`src/rtl/reset_ctrl_pkg.sv`:
```
// reset_ctrl_pkg: shared state encoding and restart-counter width for reset_ctrl
package reset_ctrl_pkg;
    typedef enum logic [1:0] {HOLD, RUN, TRAPPED, WAIT} state_t;
    localparam int COUNT_W = 8;
endpackage

```
`src/rtl/debounce.sv`:
```
// debounce: 2-FF synchroniser plus consecutive-sample counter for an active-low button
module debounce #(
    parameter int DEBOUNCE_CYCLES = 20000
) (
    input  logic clk,
    input  logic reset,
    input  logic btn_n,
    output logic btn_db
);
    localparam int W = $clog2(DEBOUNCE_CYCLES + 1);

    logic [1:0]   sync;
    logic [W-1:0] cnt;

    always_ff @(posedge clk) begin
        if (reset) begin
            sync   <= 2'b11;
            btn_db <= 1'b1;
            cnt    <= '0;
        end else begin
            sync <= {sync[0], btn_n};
            if (sync[1] == btn_db) begin
                cnt <= '0;
            end else if (cnt == W'(DEBOUNCE_CYCLES - 1)) begin
                btn_db <= sync[1];
                cnt    <= '0;
            end else begin
                cnt <= cnt + W'(1);
            end
        end
    end
endmodule

```
`src/rtl/reset_ctrl.sv`:
```
// reset_ctrl: button/trap reset sequencer; define TRAP_AUTORESTART_EN for timed restart after a trap
module reset_ctrl
    import reset_ctrl_pkg::*;
#(
    parameter int DEBOUNCE_CYCLES = 20000,
    parameter int HOLD_CYCLES     = 16,
    parameter int RESTART_CYCLES  = 2000000
) (
    input  logic               clk,
    input  logic               reset,
    input  logic               btn_n,
    input  logic               trap,
    output logic               power_on_reset,
    output logic               running,
    output logic               trapped,
    output logic [COUNT_W-1:0] reset_count
);
    localparam int HW = $clog2(HOLD_CYCLES + 1);

    if (DEBOUNCE_CYCLES < 1 || HOLD_CYCLES < 1 || RESTART_CYCLES < 1) begin : g_param_check
        $error("reset_ctrl: cycle parameters must be >= 1");
    end

    state_t        state, next;
    logic          btn_db, btn_prev, press;
    logic [HW-1:0] hold_cnt;

    debounce #(.DEBOUNCE_CYCLES(DEBOUNCE_CYCLES)) u_debounce (
        .clk   (clk),
        .reset (reset),
        .btn_n (btn_n),
        .btn_db(btn_db)
    );

    assign press = btn_prev & ~btn_db;

`ifdef TRAP_AUTORESTART_EN
    localparam int RW = $clog2(RESTART_CYCLES + 1);
    logic [RW-1:0] wait_cnt;
    logic          restart_done;
    assign restart_done = wait_cnt == RW'(RESTART_CYCLES - 1);
    always_ff @(posedge clk) begin
        if (reset) wait_cnt <= '0;
        else       wait_cnt <= (state == WAIT) ? wait_cnt + RW'(1) : '0;
    end
`endif

    always_ff @(posedge clk) begin
        if (reset) state <= HOLD;
        else       state <= next;
    end

    always_ff @(posedge clk) begin
        if (reset) begin
            btn_prev    <= 1'b1;
            hold_cnt    <= HW'(HOLD_CYCLES);
            reset_count <= '0;
        end else begin
            btn_prev <= btn_db;
            // countdown only runs once the button is released; held button keeps reloading
            hold_cnt <= (state != HOLD || !btn_db) ? HW'(HOLD_CYCLES) : hold_cnt - HW'(1);
            if (state != HOLD && next == HOLD && reset_count != '1)
                reset_count <= reset_count + COUNT_W'(1);
        end
    end

    always_comb begin
        next = state;
        case (state)
            HOLD:    next = (btn_db && hold_cnt <= HW'(1)) ? RUN : HOLD;
            RUN:     next = press ? HOLD : trap ? TRAPPED : RUN;
`ifdef TRAP_AUTORESTART_EN
            TRAPPED: next = press ? HOLD : WAIT;
            WAIT:    next = (press || restart_done) ? HOLD : WAIT;
`else
            TRAPPED: next = press ? HOLD : TRAPPED;
`endif
            default: next = HOLD;
        endcase
    end

    always_comb begin
        power_on_reset = state == HOLD;
        running        = state == RUN;
        trapped        = state == TRAPPED || state == WAIT;
    end
endmodule
```
`config.mk`:
```
export PLATFORM = asap7
export DESIGN_NAME = reset_ctrl
export DESIGN_NICKNAME = d
export VERILOG_FILES = /design/src/rtl/reset_ctrl_pkg.sv /design/src/rtl/debounce.sv /design/src/rtl/reset_ctrl.sv
export SDC_FILE = /design/constraint.sdc
export NUM_CORES = 1
export LEC_CHECK = 0
export BUFFER_PORTS_ARGS = -buffer_cell BUFx2_ASAP7_75t_R
export CORE_ASPECT_RATIO = 0.6
export CORE_MARGIN = 0.5
export CORE_UTILIZATION = 53
export CORNER = WC
export DETAILED_ROUTE_END_ITERATION = 8
export PLACE_DENSITY = 0.78
export SLEW_MARGIN = 10
export SYNTH_ARGS = -nofsm -noshare
export SYNTH_HDL_FRONTEND = slang
export SYNTH_SLANG_ARGS = --single-unit
```
`constraint.sdc`:
```
# times in ps, capacitances in fF
create_clock -name clk -period 440 [get_ports clk]
set_clock_uncertainty 20 [all_clocks]
set_input_delay 66 -clock clk [delete_from_list [all_inputs] [get_ports clk]]
set_output_delay 66 -clock clk [all_outputs]
set_load 3 [all_outputs]
```
==> results of run 1 <==
[what timing repair did]
item / CTS / global route
endpoints found under the hold margin: 4 / 0
setup buffers: 0 / 2
endpoints found under the setup margin: 0 / 2
hold buffers: 2 / 0
[metal layers]
layer	wire [microns]	part of all wire [%]	up-vias
M6	0	0	0
M7	0	0	-
M1	-	-	652
M5	12	3.2	0
M3	171	45	74
M4	27	7.1	19
M2	167	44	847
[worst min-delay path, cell delays in order]
cell and delay [ps]:
BUFx2 23, BUFx2 26, OR2x2 33
[cell type report]
cell class	count	area, sq um
timing repair buffer	27	1.968
sequential	34	9.914
clock inverter	3	0.2479
multi-input combinational	115	12.03
clock buffer	5	0.3645
tap	36	1.050
inverter	16	0.6998
fill	190	15.19
[flip-flops by register name (all words and copies together), names as in the netlist]
register / flops
u_debounce.cnt: 15
u_debounce.sync: 2
reset_count: 8
btn_prev: 1
u_debounce.btn_db: 1
state: 2
hold_cnt: 5
[through the flow]
step / cells / utilization (%)
after floorplan: 175 / -
after global placement: 224 / 61.18
after detailed placement: 224 / 61.18
after CTS: 234 / 63.01
after global routing: 236 / 63.36
final: 236 / 63.36
[synthesized netlist by cell type]
cell type	n
AOI22x1	1
NOR3x1	1
OA21x2	6
BUFx6f	2
AO211x2	1
XNOR2x2	3
AO22x1	1
OR3x1	10
NOR2x1	6
BUFx5	1
OR2x2	3
OR4x1	7
XOR2x2	4
AND2x2	9
AOI211x1	3
AO21x1	5
INVx1	16
NAND2x1	14
OA211x2	5
AND3x1	17
OR5x2	1
OR4x2	2
DFFHQNx1	34
AOI21x1	3
OR5x1	3
BUFx2	7
OAI21x1	8
AND4x1	2
[cells by family after synthesis]
| family | Yosys count | share of synthesized area (%) |
|---|---|---|
| flops | 34 | 42.08 |
| compound gates | 33 | 16.77 |
| simple gates | 75 | 29.52 |
| buf+inv | 26 | 6.869 |
| xor+xnor | 7 | 4.765 |
[power breakdown]
part           switching, W  internal, W
sequential       0.00000568    0.0000811
combinational     0.0000119    0.0000170
clock             0.0000267    0.0000119
total             0.0000443     0.000110
[path summary, 6_finish.rpt]
path	depth (start not counted)	slack [ps]	from	endpoint
worst max-delay path	4	12	u_debounce.cnt[3]$_SDFF_PP0_	u_debounce.cnt[12]$_SDFF_PP0_
worst min-delay path	3	16	btn_n	u_debounce.sync[0]$_SDFF_PP1_
worst max register to register	4	12	u_debounce.cnt[3]$_SDFF_PP0_	u_debounce.cnt[12]$_SDFF_PP0_
worst min register to register	1	47	u_debounce.sync[0]$_SDFF_PP1_	u_debounce.sync[1]$_SDFF_PP1_
==> qor.csv, run 1 <==
metric,value,unit
status,"finished, final reports clean",
crit_type,reg -> reg,
cp_num_buf_inv,0,
powerDensity,5887,mW/mm^2
seq_area_frac_synth,42.08,%
power,0.0001547,W
io_pins,15,
synth_top_area_share,42.08,%
cts-resized-gates,0,
gp_congestion,0.5734,
min_period,428.0,ps
initial_core_util,56.82,%
drt_pass1_iterations,2,
layout_common_cells,"DFFHQNx1 (34), BUFx2 (32), AND3x1 (17)",
drive_above_1_share,34.50,%
crit_path_top_delay_cell,DFFHQNx1,
synth_cell_types,28,
ys_warn_count,1,
fp-row-count,18,
clkLatencyLatePin,81,ps
finalWorstSetupSlack,12.05,ps
setup.worst_path.start_class,register,
grt-busiest-layer,M2,
io_buffers,14,
setup_viol,0,
drc_errors,0,
wirelength,379,microns
nets,203,
ys_ff_latch,34,
via_per_inst,6.746,
syn_avg_cell_area,0.1346,sq um
path_max_fanout,13,
crit_family,simple AND/OR/NAND/NOR gates,
drt_iter0_drc,35,
ant_nets,0,
finalMaxSlewViolations,0,
cp-end-kind,register,
dpl-instance-area,25.37,sq um
netlist_area,23.56,sq um
final_common_cell,DFFHQNx1,
gr-usage-m4,2.718,%
synthTopCellsByArea,"DFFHQNx1 (42%), AND3x1 (6.3%), NAND2x1 (5.2%)",
clockBufferDepth,2,
maxCapViolCount,0,
grt_pass1_wl,624,microns
cts-root-buf,BUFx2,
track_usage,8.752,%
area_growth,11.51,%
clock-sinks,34,
rsz0062_at_grt,false,
fmax,2.337,GHz
core_area,41.47,sq um
synth_fp_nets,179,
synth_top_area_cell,DFFHQNx1,
cts_tree,built,
antenna_cells,0,
cp_cell_sequence,OR5x1 -> OR4x1 -> OA21x2 -> OA211x2,
final_area,26.27,sq um
die_height,6.164,microns
fin_crit_sh,97.26,%
worstPathArrival,486,ps
htreeDepth,2,
slowest_delay,101,ps
grt_use_m3,16.00,%
slew_headroom,56.63,%
tns,0,ps
worst_ep_required_time,498,ps
dp_slack,20.84,ps
clkTransAtPathRegs,58,ps
cts_inserted_buffers,5,
grt_max_degree,14,
worstMarginPinSlew,138.8,ps
power_leakage,324.0,nW
die_w,9.607,microns
hold_path.class,in -> reg,
grt_pass1_vias,1476,
die_area,59.22,sq um
wire_per_inst,1.606,microns
whs,16.38,ps
finalHoldViolCount,0,
use_m2,20.75,%
syn_inst,175,
ir_drop,1453,uV
num_vias,1592,
grt_overflow_total,0,
dpl.hpwl,283.7,microns
No activity file was read; power rests on OpenSTA's default activity.
==> run 2: changes to the inputs <==
--- a/config.mk
+++ b/config.mk
@@ -6,9 +6,11 @@
 export NUM_CORES = 1
 export LEC_CHECK = 0
 export BUFFER_PORTS_ARGS = -buffer_cell BUFx2_ASAP7_75t_R
+export CAP_MARGIN = 20
+export CELL_PAD_IN_SITES_DETAIL_PLACEMENT = 0
+export CELL_PAD_IN_SITES_GLOBAL_PLACEMENT = 2
 export CORE_ASPECT_RATIO = 0.6
-export CORE_MARGIN = 0.5
-export CORE_UTILIZATION = 53
+export CORE_UTILIZATION = 36
 export CORNER = WC
 export DETAILED_ROUTE_END_ITERATION = 8
 export PLACE_DENSITY = 0.78
==> run 2 against run 1 <==
  * Clock power increased by 27%
  * Sequential power barely moved
  * Power up 7.8%
  * Clock-buffer cell count grew 2
  * First-iteration DRC count fell by 49%
  * Register-to-register slack better by 9 ps
  * Sequential share of layout area decreased by 0.96 points
  * Cell area rose by 2.6%
  * Non-clock buffer count up 3
==> qor.csv, run 2 (synthesized netlist as in run 1, its figures left out) <==
metric,value,unit,change
rsz0062_at_grt,false,,
hold_path.class,in -> reg,,
initial_core_util,38.26,%,-19 points
num_vias,1597,,+0.31%
io_pins,15,,unchanged
grt_max_degree,14,,unchanged
worstMarginPinSlew,136.4,ps,-2.409 ps
worstPathArrival,334,ps,-151 ps
cts-resized-gates,0,,unchanged
min_period,420.2,ps,-7.752 ps
reg_top3,"u_debounce.cnt (15), reset_count (8), hold_cnt (5)",,
cts_inserted_buffers,5,,unchanged
clkTransAtPathRegs,53,ps,-5 ps
grt_pass1_vias,1540,,+4.3%
via_per_inst,6.466,,-4.2%
path_common_cell,BUFx2,,
crit_path_top_delay_cell,DFFHQNx1,,
top_register,u_debounce.cnt,,
regToRegSetupSlack,21,ps,+9 ps
clock-sinks,34,,unchanged
grt_pass1_wl,672,microns,+7.7%
path_max_fanout,6,,-7
area_growth,14.42,%,
drt_iter0_drc,18,,-49%
crit_type,reg -> out,,
slew_headroom,57.38,%,+0.75 points
wl_m3,175,microns,+2.3%
grt_overflow_total,0,,unchanged
drt_pass1_iterations,4,,+2
finalHoldViolCount,0,,unchanged
slowest_delay,115,ps,+14 ps
setup_viol,0,,unchanged
cts-root-buf,BUFx2,,
ir_drop,2377,uV,+64%
setup.worst_path.start_class,register,,
final_common_cell,BUFx2,,
htreeDepth,2,,unchanged
wirelength,395,microns,+4.2%
fin_crit_sh,95.50,%,-1.8 points
core_area,61.59,sq um,+49%
ant_nets,0,,unchanged
maxCapViolCount,0,,unchanged
powerDensity,6187,mW/mm^2,+5.1%
tns,0,ps,unchanged
final_cells,247,,+4.7%
io_buffers,14,,unchanged
finalMaxSlewViolations,0,,unchanged
fmax,2.380,GHz,+1.8%
gp_congestion,0.5464,,-4.7%
antenna_cells,0,,unchanged
fp-row-count,22,,+4
wl_m4,26,microns,-3.7%
wl_m2,181,microns,+8.4%
layout_common_cells,"BUFx2 (35), DFFHQNx1 (34), AND3x1 (17)",,
status,"finished, final reports clean",,
die_w,12.44,microns,+30%
cts_tree,built,,
dp_cells,234,,+4.5%
drive_above_1_share,35.47,%,+0.97 points
dpl.hpwl,298.6,microns,+5.3%
clkLatencyLatePin,78,ps,-3 ps
worst_ep_required_time,354,ps,-144 ps
wire_per_inst,1.599,microns,-0.42%
cp-end-kind,output pin,,
largest_register_ffs,15,,unchanged
filler_cell_count,314,,+65%
drc_errors,0,,unchanged
nets,206,,+1.5%
die_height,8.266,microns,+34%
track_usage,5.103,%,-3.6 points
power_leakage,333.9,nW,+3.1%
cp_cell_sequence,NAND2x1 -> INVx1 -> BUFx2 -> BUFx2,,
die_area,102.9,sq um,+74%
clockBufferDepth,2,,unchanged
==> run 2: cell count changes in the layout (fill, tap and decap cells not counted), sizes merged <==
cell,delta
BUF,+5
INV,-2
==> run 2: layer usage <==
metal | global-route usage [%] | vias up | part of all wire, %
M7 | 0 | - | 0
M6 | 0 | 0 | 0
M5 | 2.003 | 0 | 3.0
M4 | 1.823 | 16 | 6.6
M3 | 8.698 | 63 | 44
M2 | 12.58 | 860 | 46
M1 | - | 658 | -
==> run 2: worst paths after layout <==
| path | from | end | depth (start not counted) |
|---|---|---|---|
| worst max-delay path | state[0]$_SDFF_PP0_ | power_on_reset | 4 |
| worst min-delay path | btn_n | u_debounce.sync[0]$_SDFF_PP1_ | 3 |
| worst max register to register | u_debounce.cnt[4]$_SDFF_PP0_ | u_debounce.cnt[12]$_SDFF_PP0_ | 4 |
| worst min register to register | u_debounce.sync[0]$_SDFF_PP1_ | u_debounce.sync[1]$_SDFF_PP1_ | 1 |
==> run 2: layout make-up <==
cell class,instances,area (sq um),area share (%)
Inverter,16,0.6998,2.596
Clock inverter,1,0.07290,0.2704
Multi-Input combinational cell,115,12.03,44.62
Clock buffer,7,0.7727,2.866
Tap cell,44,1.283,4.759
Sequential cell,34,9.914,36.78
Timing Repair Buffer,30,2.187,8.112
==> run 2: through the flow <==
stage	instance area, sq um	power [W]	setup slack (ps)	utilization [%]	hold WS, ps
floorplan	23.56	0.0001153	14.65	-	47.36
global placement	25.75	0.0001193	32.06	41.81	48.09
detailed placement	25.75	0.0001201	26.76	41.81	48.78
CTS	26.74	0.0001669	7.728	43.42	19.27
global route	26.96	0.0001720	1.993	43.77	13.80
finish	26.96	0.0001668	19.80	43.77	20.26
==> run 2: where the power goes <==
group          switching, W  internal (W)
sequential       0.00000551     0.0000811
combinational     0.0000126     0.0000181
clock             0.0000244     0.0000247
==> run 2: repair_timing <==
action,4_1_cts,5_1_grt
endpoints found under the hold margin,3,0
setup endpoints to repair,0,1
setup buffers,0,3
hold buffers,2,0
==> run 2: critical path: cells and delay by family, from the launching register on <==
kind	cells	cell delay (ps)
buf+inv	3	104
flops	1	115
simple gates	1	36
==> run 3: changes to the inputs <==
--- a/config.mk
+++ b/config.mk
@@ -9,7 +9,7 @@
 export CAP_MARGIN = 20
 export CELL_PAD_IN_SITES_DETAIL_PLACEMENT = 0
 export CELL_PAD_IN_SITES_GLOBAL_PLACEMENT = 2
-export CORE_ASPECT_RATIO = 0.6
+export CORE_ASPECT_RATIO = 1.1
 export CORE_UTILIZATION = 36
 export CORNER = WC
 export DETAILED_ROUTE_END_ITERATION = 8
==> run 3 against run 2 <==
  * Utilization is 1.3 points lower
  * Clock power decreased by 7.5%
  * Clock-buffer cell count is 1 higher
  * Largest power group unchanged
  * Final cell count increased by 6.5%
  * Wire length decreased by 4.3%
  * Maximum frequency is 0.46% lower
==> qor.csv, run 3 (synthesized netlist as in run 1, its figures left out) <==
metric,value,unit,change
p_sw_share,25.88,%,+0.39 points
top_register,u_debounce.cnt,,
slowest_delay,100,ps,-15 ps
drc_errors,0,,unchanged
ant_nets,0,,unchanged
cts_tree,built,,
worst_ep_required_time,492,ps,+138 ps
setup_viol,0,,unchanged
cp_cell_sequence,OR5x1 -> OR4x1 -> OA21x2 -> OA211x2,,
cts-resized-gates,0,,unchanged
crit_path_top_delay_cell,DFFHQNx1,,
rsz0062_at_grt,false,,
grt_pass1_vias,1515,,-1.6%
wl_m4,17,microns,-35%
slew_headroom,55.54,%,-1.8 points
power_leakage,328.4,nW,-1.6%
track_usage,4.893,%,-0.21 points
filler_cell_count,336,,+7.0%
clkLatencyLatePin,78,ps,about the same
die_height,10.48,microns,+27%
cp-end-kind,register,,
ir_drop,1272,uV,-46%
antenna_cells,0,,unchanged
num_vias,1577,,-1.3%
cts-root-buf,BUFx2,,
layout_common_cells,"DFFHQNx1 (34), BUFx2 (34), AND3x1 (17)",,
reg_top3,"u_debounce.cnt (15), reset_count (8), hold_cnt (5)",,
crit_type,reg -> reg,,
io_buffers,14,,unchanged
nets,204,,-0.97%
pwr-share-comb,18.9,%,+0.4 points
area_growth,15.66,%,
hold_path.class,in -> reg,,
p_int,0.0001205,W,-2.8%
cts_inserted_buffers,5,,unchanged
drive_above_1_share,34.83,%,-0.64 points
path_max_fanout,13,,+7
clkTransAtPathRegs,55,ps,about the same
seq_area,9.914,sq um,unchanged
fmax,2.369,GHz,-0.46%
multiInputGateArea,12.03,sq um,unchanged
finalMaxSlewViolations,0,,unchanged
wl_m3,186,microns,+6.3%
drt_iter0_drc,18,,unchanged
grt_pass1_wl,658,microns,-2.1%
core_area,64.18,sq um,+4.2%
via_per_inst,5.996,,-7.3%
powerDensity,5981,mW/mm^2,-3.3%
die_area,101.8,sq um,-1.0%
p_sw,0.00004219,W,-0.78%
status,"finished, final reports clean",,
min_period,422.2,ps,+1.955 ps
cp_num_buf_inv,0,,-3
tns,0,ps,unchanged
setup.worst_path.start_class,register,,
drt_pass1_iterations,3,,-1
grt_overflow_total,0,,unchanged
initial_core_util,36.71,%,-1.5 points
wire_per_inst,1.437,microns,-10%
p_clk_share,27.9,%,-1.6 points
worstPathArrival,475,ps,+140 ps
crit_family,simple AND/OR/NAND/NOR gates,,
fp-row-count,31,,+41%
finalHoldViolCount,0,,unchanged
die_w,9.713,microns,-22%
dpl.hpwl,289.8,microns,-2.9%
clock-sinks,34,,unchanged
power_frac_seq,53.2,%,+1.2 points
grt_max_degree,14,,unchanged
power,0.0001630,W,-2.3%
io_pins,15,,unchanged
fin_crit_sh,95.94,%,+0.44 points
htreeDepth,2,,unchanged
maxCapViolCount,0,,unchanged
gp_congestion,0.5379,,-1.6%
clockBufferDepth,2,,unchanged
wirelength,378,microns,-4.3%
worstMarginPinSlew,142.3,ps,+5.889 ps
wl_m2,166,microns,-8.3%
largest_register_ffs,15,,unchanged
[run 3: what timing repair did]
item / in CTS / in global routing
setup buffers: 0 / 2
hold buffers: 2 / 0
setup endpoints to repair: 0 / 1
hold endpoints to repair: 4 / 0
[run 3: power groups by stage]
stage	clock (W)	sequential, W	combinational, W
2_1_floorplan	0	0.0000891	0.0000261
5_1_grt	0.0000483	0.0000873	0.0000321
4_1_cts	0.0000465	0.0000869	0.0000305
6_report	0.0000455	0.0000867	0.0000308
3_3_place_gp	0	0.0000899	0.0000296
3_5_place_dp	0	0.0000901	0.0000301
[run 3: final cells by class]
cell class              instances  share of cell area [%]
clock buffers                   8                   2.782
inverters                      16                   2.568
multi-input cells             115                   44.14
flip-flops and latches         34                   36.38
well taps                      62                   6.635
repair buffers                 28                   7.491
[run 3: worst paths after layout]
kind	start	to	slack [ps]	depth (start not counted)
max	u_debounce.cnt[3]$_SDFF_PP0_	u_debounce.cnt[12]$_SDFF_PP0_	18	4
min	reset	reset_count[2]$_SDFFE_PP0P_	15	3
max reg2reg	u_debounce.cnt[3]$_SDFF_PP0_	u_debounce.cnt[12]$_SDFF_PP0_	18	4
min reg2reg	u_debounce.sync[0]$_SDFF_PP1_	u_debounce.sync[1]$_SDFF_PP1_	40	1
[run 3: through the flow]
step	std cells	utilization, %	hold WS (ps)	cell area (sq um)	setup slack [ps]
after floorplan	175	-	47.36	23.56	14.65
after global placement	251	40.82	49.20	26.20	32.53
after detailed placement	251	40.82	49.52	26.20	29.21
after CTS	261	42.23	16.05	27.10	8.640
after global routing	263	42.46	15.21	27.25	7.473
final	263	42.46	14.89	27.25	17.85
[run 3: per-layer routing]
metal,part of all wire [%],vias up,GRT usage (%)
M1,-,654,-
M2,44,851,10.61
M3,49,60,9.945
M4,4.5,12,1.641
M5,2.1,0,1.535
M6,0,0,0
M7,0,-,0
[run 3: worst reg2reg max path: stages (launching register included)]
cell and delay, ps:
DFFHQNx1 100, OR5x1 87, OR4x1 74, OA21x2 66, OA211x2 72
